## src/rtl/reg_pipeline_pkg.sv

```systemverilog
// ---------------------------------------------------------------------------
// reg_pipeline_pkg
//
// Purpose:
//     Shared definitions for the elastic register pipeline. Instantiators use
//     occ_width() to size the wire they connect to the occupancy port.
//
// Contents:
//     occ_width(depth) - bits needed to count 0..depth valid stages
//     WIDTH_MIN/MAX    - legal data width range
//     DEPTH_MIN/MAX    - legal stage count range
// ---------------------------------------------------------------------------
package reg_pipeline_pkg;

    localparam int WIDTH_MIN = 1;
    localparam int WIDTH_MAX = 64;
    localparam int DEPTH_MIN = 1;
    localparam int DEPTH_MAX = 16;

    // Width of a counter that must represent every value from 0 to depth
    // inclusive, so the full-pipeline count never wraps.
    function automatic int occ_width(input int depth);
        return $clog2(depth + 1);
    endfunction

endpackage

```

## src/rtl/reg_pipeline_stage.sv

```systemverilog
// ---------------------------------------------------------------------------
// pipe_stage
//
// Purpose:
//     One slot of the elastic pipeline: a data register plus a valid bit.
//     The slot loads from upstream whenever it is empty or its current
//     contents leave in the same cycle.
//
// Ports:
//     clk          - clock, all updates on the rising edge
//     reset        - synchronous active-high reset, highest priority
//     clear        - synchronous flush, loads CLEAR_VALUE and drops valid
//     up_valid     - the word offered from upstream is real data
//     up_data      - word offered from upstream
//     down_advance - the downstream slot (or the consumer) takes this
//                    slot's contents this cycle
//     valid        - slot holds a word
//     valid_next   - value valid will take on the next edge
//     data         - slot data register
// ---------------------------------------------------------------------------
module pipe_stage #(
    parameter int               WIDTH       = 8,
    parameter logic [WIDTH-1:0] RESET_VALUE = '0,
    parameter logic [WIDTH-1:0] CLEAR_VALUE = '0
) (
    input  logic             clk,
    input  logic             reset,
    input  logic             clear,
    input  logic             up_valid,
    input  logic [WIDTH-1:0] up_data,
    input  logic             down_advance,
    output logic             valid,
    output logic             valid_next,
    output logic [WIDTH-1:0] data
);

    logic advance;

    // An empty slot always accepts, which is what lets bubbles collapse
    // even while the consumer is stalled.
    assign advance = !valid || down_advance;

    // Next valid bit: reset and clear empty the slot, otherwise an
    // advancing slot takes whatever upstream offers (possibly nothing).
    always_comb begin
        valid_next = valid;
        if (reset || clear) begin
            valid_next = 1'b0;
        end else if (advance) begin
            valid_next = up_valid;
        end
    end

    // The data register only moves when a real word arrives, so an empty
    // slot keeps its last value instead of soaking up upstream garbage.
    always_ff @(posedge clk) begin
        valid <= valid_next;
        if (reset) begin
            data <= RESET_VALUE;
        end else if (clear) begin
            data <= CLEAR_VALUE;
        end else if (advance && up_valid) begin
            data <= up_data;
        end
    end

endmodule

```

## src/rtl/reg_pipeline.sv

```systemverilog
// ---------------------------------------------------------------------------
// reg_pipeline
//
// Purpose:
//     DEPTH-stage valid/ready register pipeline with bubble collapsing,
//     full-rate pass-through when full, synchronous clear and reset, and a
//     registered occupancy count.
//
// Ports:
//     clk       - clock
//     reset     - synchronous active-high reset (wins over clear/transfers)
//     clear     - synchronous flush of all stages
//     in_valid  - upstream word valid
//     in_ready  - pipeline accepts in_data this cycle
//     in_data   - upstream word
//     out_valid - last stage holds a word
//     out_ready - downstream accepts out_data
//     out_data  - last stage data register
//     occupancy - number of valid stages, registered
// ---------------------------------------------------------------------------
module reg_pipeline
    import reg_pipeline_pkg::*;
#(
    parameter int               WIDTH       = 8,
    parameter int               DEPTH       = 2,
    parameter logic [WIDTH-1:0] RESET_VALUE = '0,
    parameter logic [WIDTH-1:0] CLEAR_VALUE = '0
) (
    input  logic                         clk,
    input  logic                         reset,
    input  logic                         clear,
    input  logic                         in_valid,
    output logic                         in_ready,
    input  logic [WIDTH-1:0]             in_data,
    output logic                         out_valid,
    input  logic                         out_ready,
    output logic [WIDTH-1:0]             out_data,
    output logic [occ_width(DEPTH)-1:0]  occupancy
);

    localparam int OCC_W = occ_width(DEPTH);

    if (WIDTH < WIDTH_MIN || WIDTH > WIDTH_MAX) begin : g_bad_width
        $error("reg_pipeline: WIDTH %0d outside %0d..%0d", WIDTH, WIDTH_MIN, WIDTH_MAX);
    end
    if (DEPTH < DEPTH_MIN || DEPTH > DEPTH_MAX) begin : g_bad_depth
        $error("reg_pipeline: DEPTH %0d outside %0d..%0d", DEPTH, DEPTH_MIN, DEPTH_MAX);
    end

    logic [DEPTH-1:0] stage_valid;
    logic [DEPTH-1:0] stage_valid_next;
    logic [DEPTH-1:0] stage_adv;
    logic [WIDTH-1:0] stage_data [DEPTH];
    logic [OCC_W-1:0] occ_next;

    // Ready chain, resolved back to front in one process: a stage advances
    // if it is empty or the stage after it advances. The last stage's
    // "stage after" is the consumer. This is what makes in_ready depend
    // combinationally on out_ready.
    always_comb begin
        stage_adv = '0;
        stage_adv[DEPTH-1] = !stage_valid[DEPTH-1] || out_ready;
        for (int k = DEPTH - 2; k >= 0; k--) begin
            stage_adv[k] = !stage_valid[k] || stage_adv[k+1];
        end
    end

    assign in_ready = stage_adv[0] && !clear && !reset;

    for (genvar k = 0; k < DEPTH; k++) begin : g_stage
        logic             up_valid;
        logic [WIDTH-1:0] up_data;
        logic             down_advance;

        if (k == 0) begin : g_first
            assign up_valid = in_valid && in_ready;
            assign up_data  = in_data;
        end else begin : g_inner
            assign up_valid = stage_valid[k-1];
            assign up_data  = stage_data[k-1];
        end

        if (k == DEPTH - 1) begin : g_last
            assign down_advance = out_ready;
        end else begin : g_mid
            assign down_advance = stage_adv[k+1];
        end

        pipe_stage #(
            .WIDTH       (WIDTH),
            .RESET_VALUE (RESET_VALUE),
            .CLEAR_VALUE (CLEAR_VALUE)
        ) u_stage (
            .clk          (clk),
            .reset        (reset),
            .clear        (clear),
            .up_valid     (up_valid),
            .up_data      (up_data),
            .down_advance (down_advance),
            .valid        (stage_valid[k]),
            .valid_next   (stage_valid_next[k]),
            .data         (stage_data[k])
        );
    end

    assign out_valid = stage_valid[DEPTH-1];
    assign out_data  = stage_data[DEPTH-1];

    // Count the valid bits the stages are about to take, so the registered
    // occupancy lines up with the valid flops in the same cycle.
    always_comb begin
        occ_next = '0;
        for (int k = 0; k < DEPTH; k++) begin
            occ_next = occ_next + OCC_W'(stage_valid_next[k]);
        end
    end

    always_ff @(posedge clk) begin
        if (reset) begin
            occupancy <= '0;
        end else begin
            occupancy <= occ_next;
        end
    end

endmodule

```

## config.mk

```make
export PLATFORM = ihp-sg13g2
export DESIGN_NAME = reg_pipeline
export DESIGN_NICKNAME = d
export VERILOG_FILES = /design/src/rtl/reg_pipeline_pkg.sv /design/src/rtl/reg_pipeline_stage.sv /design/src/rtl/reg_pipeline.sv
export SDC_FILE = /design/constraint.sdc
export NUM_CORES = 1
export LEC_CHECK = 0
export ABC_AREA = 0
export BUFFER_PORTS_ARGS = -buffer_cell sg13g2_buf_1
export CAP_MARGIN = 10
export CORE_AREA = 20 20 83 86
export CTS_BUF_LIST = sg13g2_buf_2
export CTS_CLUSTER_SIZE = 5
export DETAILED_ROUTE_END_ITERATION = 8
export DIE_AREA = 0 0 103 106
export PLACE_DENSITY = 0.77
export SLEW_MARGIN = 20
export SYNTH_ARGS = -nofsm -noshare
export SYNTH_HDL_FRONTEND = slang
export SYNTH_SLANG_ARGS = --single-unit
export TNS_END_PERCENT = 50
```

## constraint.sdc

```tcl
create_clock -name clk -period 0.8 [get_ports clk]
set_input_delay 0.12 -clock clk [delete_from_list [all_inputs] [get_ports clk]]
set_output_delay 0.12 -clock clk [all_outputs]
set_load 0.01 [all_outputs]
```

==> metrics.cfg, run 1 <==
[detailed_routing]
drc_errors = 0
dr.pass1.iters = 4
drtAntennaViolNets = 0
via_per_inst = 4.99
first_iter_violations = 67
wl_mm = 3.26
vias = 788
wl_per_cell_um = 20.6

[timing]
period_minus_slack_ns = 0.889
fmax_ghz = 1.13
timing.final.crit_share_pct = 111
skew_ns = 0.00400
finalHoldViolCount = 0
final.setup.tns_ns = -0.438
final.setup.worst_slack_ns = -0.0885
rsz0062_at_grt = true
final_max_slew_viol_count = 0
drv_fanout = 0
setup_viol = 15
relSlewSlack_pct = 94.5
tightest_slew_ns = 0.138

[synthesis]
ys_types = 18
synth_top_flop_cell = dfrbpq_1
yosys_warnings = 1
ys_ff_latch = 20
synth-seq-area-share_pct = 59.7
syn-instance-count = 91
synth_area_per_cell_um2 = 18.0
synthesis.area_mm2 = 0.00164

[clock_network]
ctsLongestPathBuffers = 2
htree_num_levels = 2
cts-root-buf = buf_2
insertion_delay_ns = 0.18
hold_buffers = 0
cts_buffers = 5
clock_sinks = 20
cts_tree = built
path_clk_slew_ns = 0.06

[place]
post-place-cells = 139
dpl.hpwl_mm = 2.38
io_buffers = 24
gp_congestion = 0.495

[worst_setup_path]
slowest_delay_ns = 0.21
cp.required_ns = 0.68
path_max_fanout = 2
crit_type = reg2out
critPathSlowestCell = dfrbpq_2
startpoint_type = register
path_buf_inv = 2
cp.arrival_ns = 0.77
cpLargestDelayFamily = flip-flops
crit_chain = nand3b_1 > buf_1 > and2_1 > buf_2
end_kind = output port

[final_layout]
layout_commonest_cell = buf_1
fin_nets = 170
final_cell_count_no_fill = 158
area_growth_pct = 32.0
drive_gt1_share_pct = 20.9
layout_common_cells = buf_1, tiehi, dfrbpq_1, buf_2, o21ai_1
fin_util_pct = 57.4
diodes = 0

[die]
rows = 16
core-area_mm2 = 0.00377
ios = 25
die_h_um = 106
die_w_um = 103
die-area_mm2 = 0.0109
tap_cells = 0
start_util_pct = 43.5

[power]
p_leak_nw = 110
p_per_area_mw_per_mm2 = 875
finalPower_w = 0.00189
vdd_drop_max_v = 0.00818

[outcome]
violations = setup timing
status = finished, violations left

[global_routing]
track_usage_pct = 4.36
antenna_found_initial = 0
globalRouteOverflowTotal = 0
grt_pass1_wl_mm = 5.08
first_global_vias = 801
grt_max_degree = 9

[run]
max_cap_violations = 0

[worst_hold_path]
hold_path_class = in2reg

worst register-to-register path: stages, from the launching register on:
cell      delay, ns
dfrbpq_2       0.21
nand3b_1       0.05
buf_1          0.07
nand3_1        0.10
buf_2          0.13
buf_2          0.09
o21ai_1        0.08
synth_stat cells, drive strengths merged (2+ instances only):
master,number,area [um^2]
dfrbpq,20,980
nand2,17,123
o21ai,11,99.8
a21oi,10,90.7
inv,10,54.4
nand3,9,81.6
buf,4,99.8
nor2,2,18.1
nor2b,2,25.4
cells by family after synthesis:
kind of cell    Yosys count  share of synthesized area, %
other cells               1                         0.442
compound gates           21                          11.6
simple gates             34                          17.9
buf+inv                  14                          9.40
xor+xnor                  1                         0.885
flops                    20                          59.7
metrics by stage:
step	worst slack, ns	cell area [um^2]	hold slack, ns
3_3_place_gp	0.0403	1940	0.277
5_1_grt	-0.139	2160	0.0870
4_1_cts	-0.0619	2070	0.0969
6_report	-0.0885	2160	0.101
3_5_place_dp	-0.0226	1940	0.280
2_1_floorplan	0.0107	1780	0.230
sequential cells by signal (all words and copies together), names as in the netlist:
name                   count
occupancy                  2
g_stage.u_stage.data      16
g_stage.u_stage.valid      2
where the power goes:
group	switching [W]	total (W)	internal, W
clock	0.000215	0.000410	0.000196
combinational	0.0000647	0.000108	0.0000433
sequential	0.00000783	0.00138	0.00137
routing by layer:
metal | wire length, um | vias up | global-route usage, %
Metal1 | - | 421 | -
Metal2 | 2030 | 347 | 13.1
Metal3 | 1170 | 20 | 5.50
Metal4 | 64 | 0 | 0
Metal5 | 0 | - | 0
final timing paths:
kind | depth (start not counted) | slack [ns] | to | from
hold / removal | 3 | 0.10 | g_stage[0].u_stage.data[3] | in_data[3]
setup reg to reg | 6 | -0.05 | g_stage[0].u_stage.data[7] | g_stage[0].u_stage.valid
setup / recovery | 4 | -0.09 | in_ready | g_stage[0].u_stage.valid
hold reg to reg | 2 | 0.30 | g_stage[1].u_stage.data[7] | g_stage[0].u_stage.data[7]
area by class of cell:
type                    instances  area [um^2]
repair buffers                 44          365
tie cells                      20          145
fillers                       206         1610
flip-flops and latches         20          982
multi-input cells              56          546
clock buffers                   8         72.6
inverters                      10         54.4
repair_timing:
item,CTS,global route
setup buffers,6,5
endpoints found under the setup margin,7,19
pin swaps,8,8
gates resized for setup,5,11
(Power assumes the default switching activity.)
==> run 2, diff against run 1 <==
--- a/config.mk
+++ b/config.mk
@@ -9,10 +9,10 @@
 export BUFFER_PORTS_ARGS = -buffer_cell sg13g2_buf_1
 export CAP_MARGIN = 10
-export CORE_AREA = 20 20 83 86
+export CORE_AREA = 20 20 86 89
 export CTS_BUF_LIST = sg13g2_buf_2
 export CTS_CLUSTER_SIZE = 5
 export DETAILED_ROUTE_END_ITERATION = 8
-export DIE_AREA = 0 0 103 106
-export PLACE_DENSITY = 0.77
+export DIE_AREA = 0 0 106 109
+export PLACE_DENSITY = 0.72
 export SLEW_MARGIN = 20
 export SYNTH_ARGS = -nofsm -noshare
==> constraint.sdc (replaced) <==
create_clock -name clk -period 0.8 [get_ports clk]
set_input_delay 0.12 -clock clk [delete_from_list [all_inputs] [get_ports clk]]
set_output_delay 0.12 -clock clk [all_outputs]
set_load 0.02 [all_outputs]
==> metrics.cfg, run 2 (synthesis gave the netlist of run 1 again) <==
[worst_setup_path]
startpoint_type = register
slowest_delay_ns = 0.20  ; about the same
reg2reg_depth = 6  ; unchanged
crit_chain = nand3b_1 > buf_2 > and2_2 > buf_8
critPathSlowestCell = dfrbpq_2
cp.required_ns = 0.68  ; about the same
r2r-start = g_stage[1].u_stage.valid
reg2reg_slack_ns = -0.07  ; -0.02 ns
cp.arrival_ns = 0.79  ; +0.02 ns
end_kind = output port
r2r_end = g_stage[0].u_stage.data[3]
path_max_fanout = 3  ; +1
crit_type = reg2out

[die]
ios = 25  ; unchanged
die-area_mm2 = 0.0116  ; +5.8%
start_util_pct = 38.8  ; -4.6 points
die_h_um = 109  ; +2.8%
core-area_mm2 = 0.00423  ; +12%
die_w_um = 106  ; +2.9%
rows = 17  ; +1
tap_cells = 0  ; unchanged

[final_layout]
layout_common_cells = buf_1, tiehi, dfrbpq_1, nand2_1, buf_2
area_growth_pct = 28.1
largest_reg_flops = 16  ; unchanged
fill_cells = 259  ; +26%
final_area_mm2 = 0.00210  ; -2.9%
reg_top3 = g_stage.u_stage.data x16, g_stage.u_stage.valid x2, occupancy x2
diodes = 0  ; unchanged
fin_nets = 167  ; -1.8%
final_cell_count_no_fill = 155  ; -1.9%
fin_util_pct = 49.7  ; -7.6 points
layout_commonest_cell = buf_1
drive_gt1_share_pct = 16.1  ; -4.8 points
regMostFlops = g_stage.u_stage.data

[detailed_routing]
vias = 719  ; -8.8%
via_per_inst = 4.64  ; -7.0%
drtAntennaViolNets = 0  ; unchanged
first_iter_violations = 32  ; -52%
wl_mm = 2.85  ; -12%
dr.pass1.iters = 4  ; unchanged
wl_per_cell_um = 18.4  ; -11%
drc_errors = 0  ; unchanged

[timing]
period_minus_slack_ns = 0.911  ; +0.0221 ns
skew_ns = 0.00576  ; +0.00176 ns
final.setup.worst_slack_ns = -0.111  ; -0.0221 ns
holdWs_ns = 0.0824  ; -0.0187 ns
tightest_slew_ns = 0.146  ; +0.00809 ns
final_max_slew_viol_count = 0  ; unchanged
rsz0062_at_grt = true
fmax_ghz = 1.10  ; -2.4%
setup_viol = 8  ; -7
timing.final.crit_share_pct = 114  ; +2.8 points
drv_fanout = 0  ; unchanged
relSlewSlack_pct = 94.2  ; -0.32 points
finalHoldViolCount = 0  ; unchanged

[worst_hold_path]
worstHoldStart = in_data[4]
hold_path_class = in2reg
min_delay_path_depth = 3  ; unchanged
min_to = g_stage[0].u_stage.data[4]

[global_routing]
grt-busiest-layer = Metal2
antenna_found_initial = 0  ; unchanged
first_global_vias = 735  ; -8.2%
track_usage_pct = 3.67  ; -0.70 points
grt_pass1_wl_mm = 4.43  ; -13%
grt_max_degree = 9  ; unchanged
grtUsagemetal2_pct = 10.6  ; -2.6 points
grt_use_metal4_pct = 0  ; unchanged
globalRouteOverflowTotal = 0  ; unchanged
grtUsagemetal3_pct = 4.73  ; -0.76 points

[clock_network]
clock_sinks = 20  ; unchanged
cts_buffers = 5  ; unchanged
htree_num_levels = 2  ; unchanged
path_clk_slew_ns = 0.06  ; about the same
cts-root-buf = buf_2
ctsLongestPathBuffers = 2  ; unchanged
cts_tree = built
insertion_delay_ns = 0.20  ; +0.02 ns

[run]
max_cap_violations = 0  ; unchanged

[power]
finalPower_w = 0.00189  ; -0.20%
p_per_area_mw_per_mm2 = 900  ; +2.8%
p_leak_nw = 140  ; +27%
vdd_drop_max_v = 0.00476  ; -42%

[place]
post_dp_cell_area_mm2 = 0.00193  ; -0.28%
gp_congestion = 0.489  ; -1.2%
dpl.hpwl_mm = 2.23  ; -6.2%
post-place-cells = 138  ; -0.72%
io_buffers = 24  ; unchanged

[outcome]
status = finished, violations left
violations = setup timing

-- run 2: cell count changes in the layout (fill, tap and decap cells not counted), moves of 4 or more --
cell and delta:
a21oi_1 +4, a21oi_2 -4, buf_1 -4, nand2_1 +7, nand2_2 -7
-- run 2: how the worst max path moves through the flow --
stage / from / end / slack (ns) / cells after the start
floorplan: g_stage[1].u_stage.valid / g_stage[0].u_stage.data[3] / 0.007 / 6
detailed placement: g_stage[1].u_stage.valid / g_stage[1].u_stage.data[0] / -0.02 / 4
finish: g_stage[1].u_stage.valid / in_ready / -0.11 / 4
CTS: g_stage[1].u_stage.valid / in_ready / -0.07 / 4
global placement: g_stage[1].u_stage.valid / g_stage[1].u_stage.data[3] / 0.03 / 4
global route: g_stage[0].u_stage.valid / in_ready / -0.19 / 4
-- run 2: power breakdown --
part	switching [W]	internal [W]
Combinational	0.0000600	0.0000424
Clock	0.000217	0.000195
Sequential	0.00000617	0.00137
Total	0.000284	0.00161
-- run 2: final cells by class --
type	instances	area, um^2	area share (%)
sequential	20	983	46.8
multi-input combinational	56	501	23.8
timing repair buffer	41	345	16.4
tie	20	145	6.91
clock buffer	8	72.6	3.45
inverter	10	54.4	2.59
-- run 2: metal layers --
metal	vias up	share of wire (%)	wire length [um]
Metal5	-	0	0
Metal4	0	0.18	5
Metal3	2	40	1130
Metal2	303	60	1720
Metal1	414	-	-
-- run 2: what timing repair did --
item / CTS / global route
resized for setup: 3 / 6
endpoints found under the setup margin: 9 / 19
setup buffers: 6 / 3
pin swaps: 5 / 8
hold buffers: 0 / 0
-- run 2: through the flow --
| stage | setup slack, ns | setup TNS, ns |
|---|---|---|
| after detailed placement | -0.0231 | -0.0834 |
| after global placement | 0.0261 | 0 |
| final | -0.111 | -0.414 |
| after floorplan | 0.00674 | 0 |
| after global routing | -0.194 | -1.60 |
| after CTS | -0.0685 | -0.111 |
-- run 2: worst max-delay path: cells and delay by family (launching register included) --
kind | cells | cell delay (ns)
buffers and inverters | 2 | 0.18
flip-flops | 1 | 0.20
AND/OR/NAND/NOR | 2 | 0.21
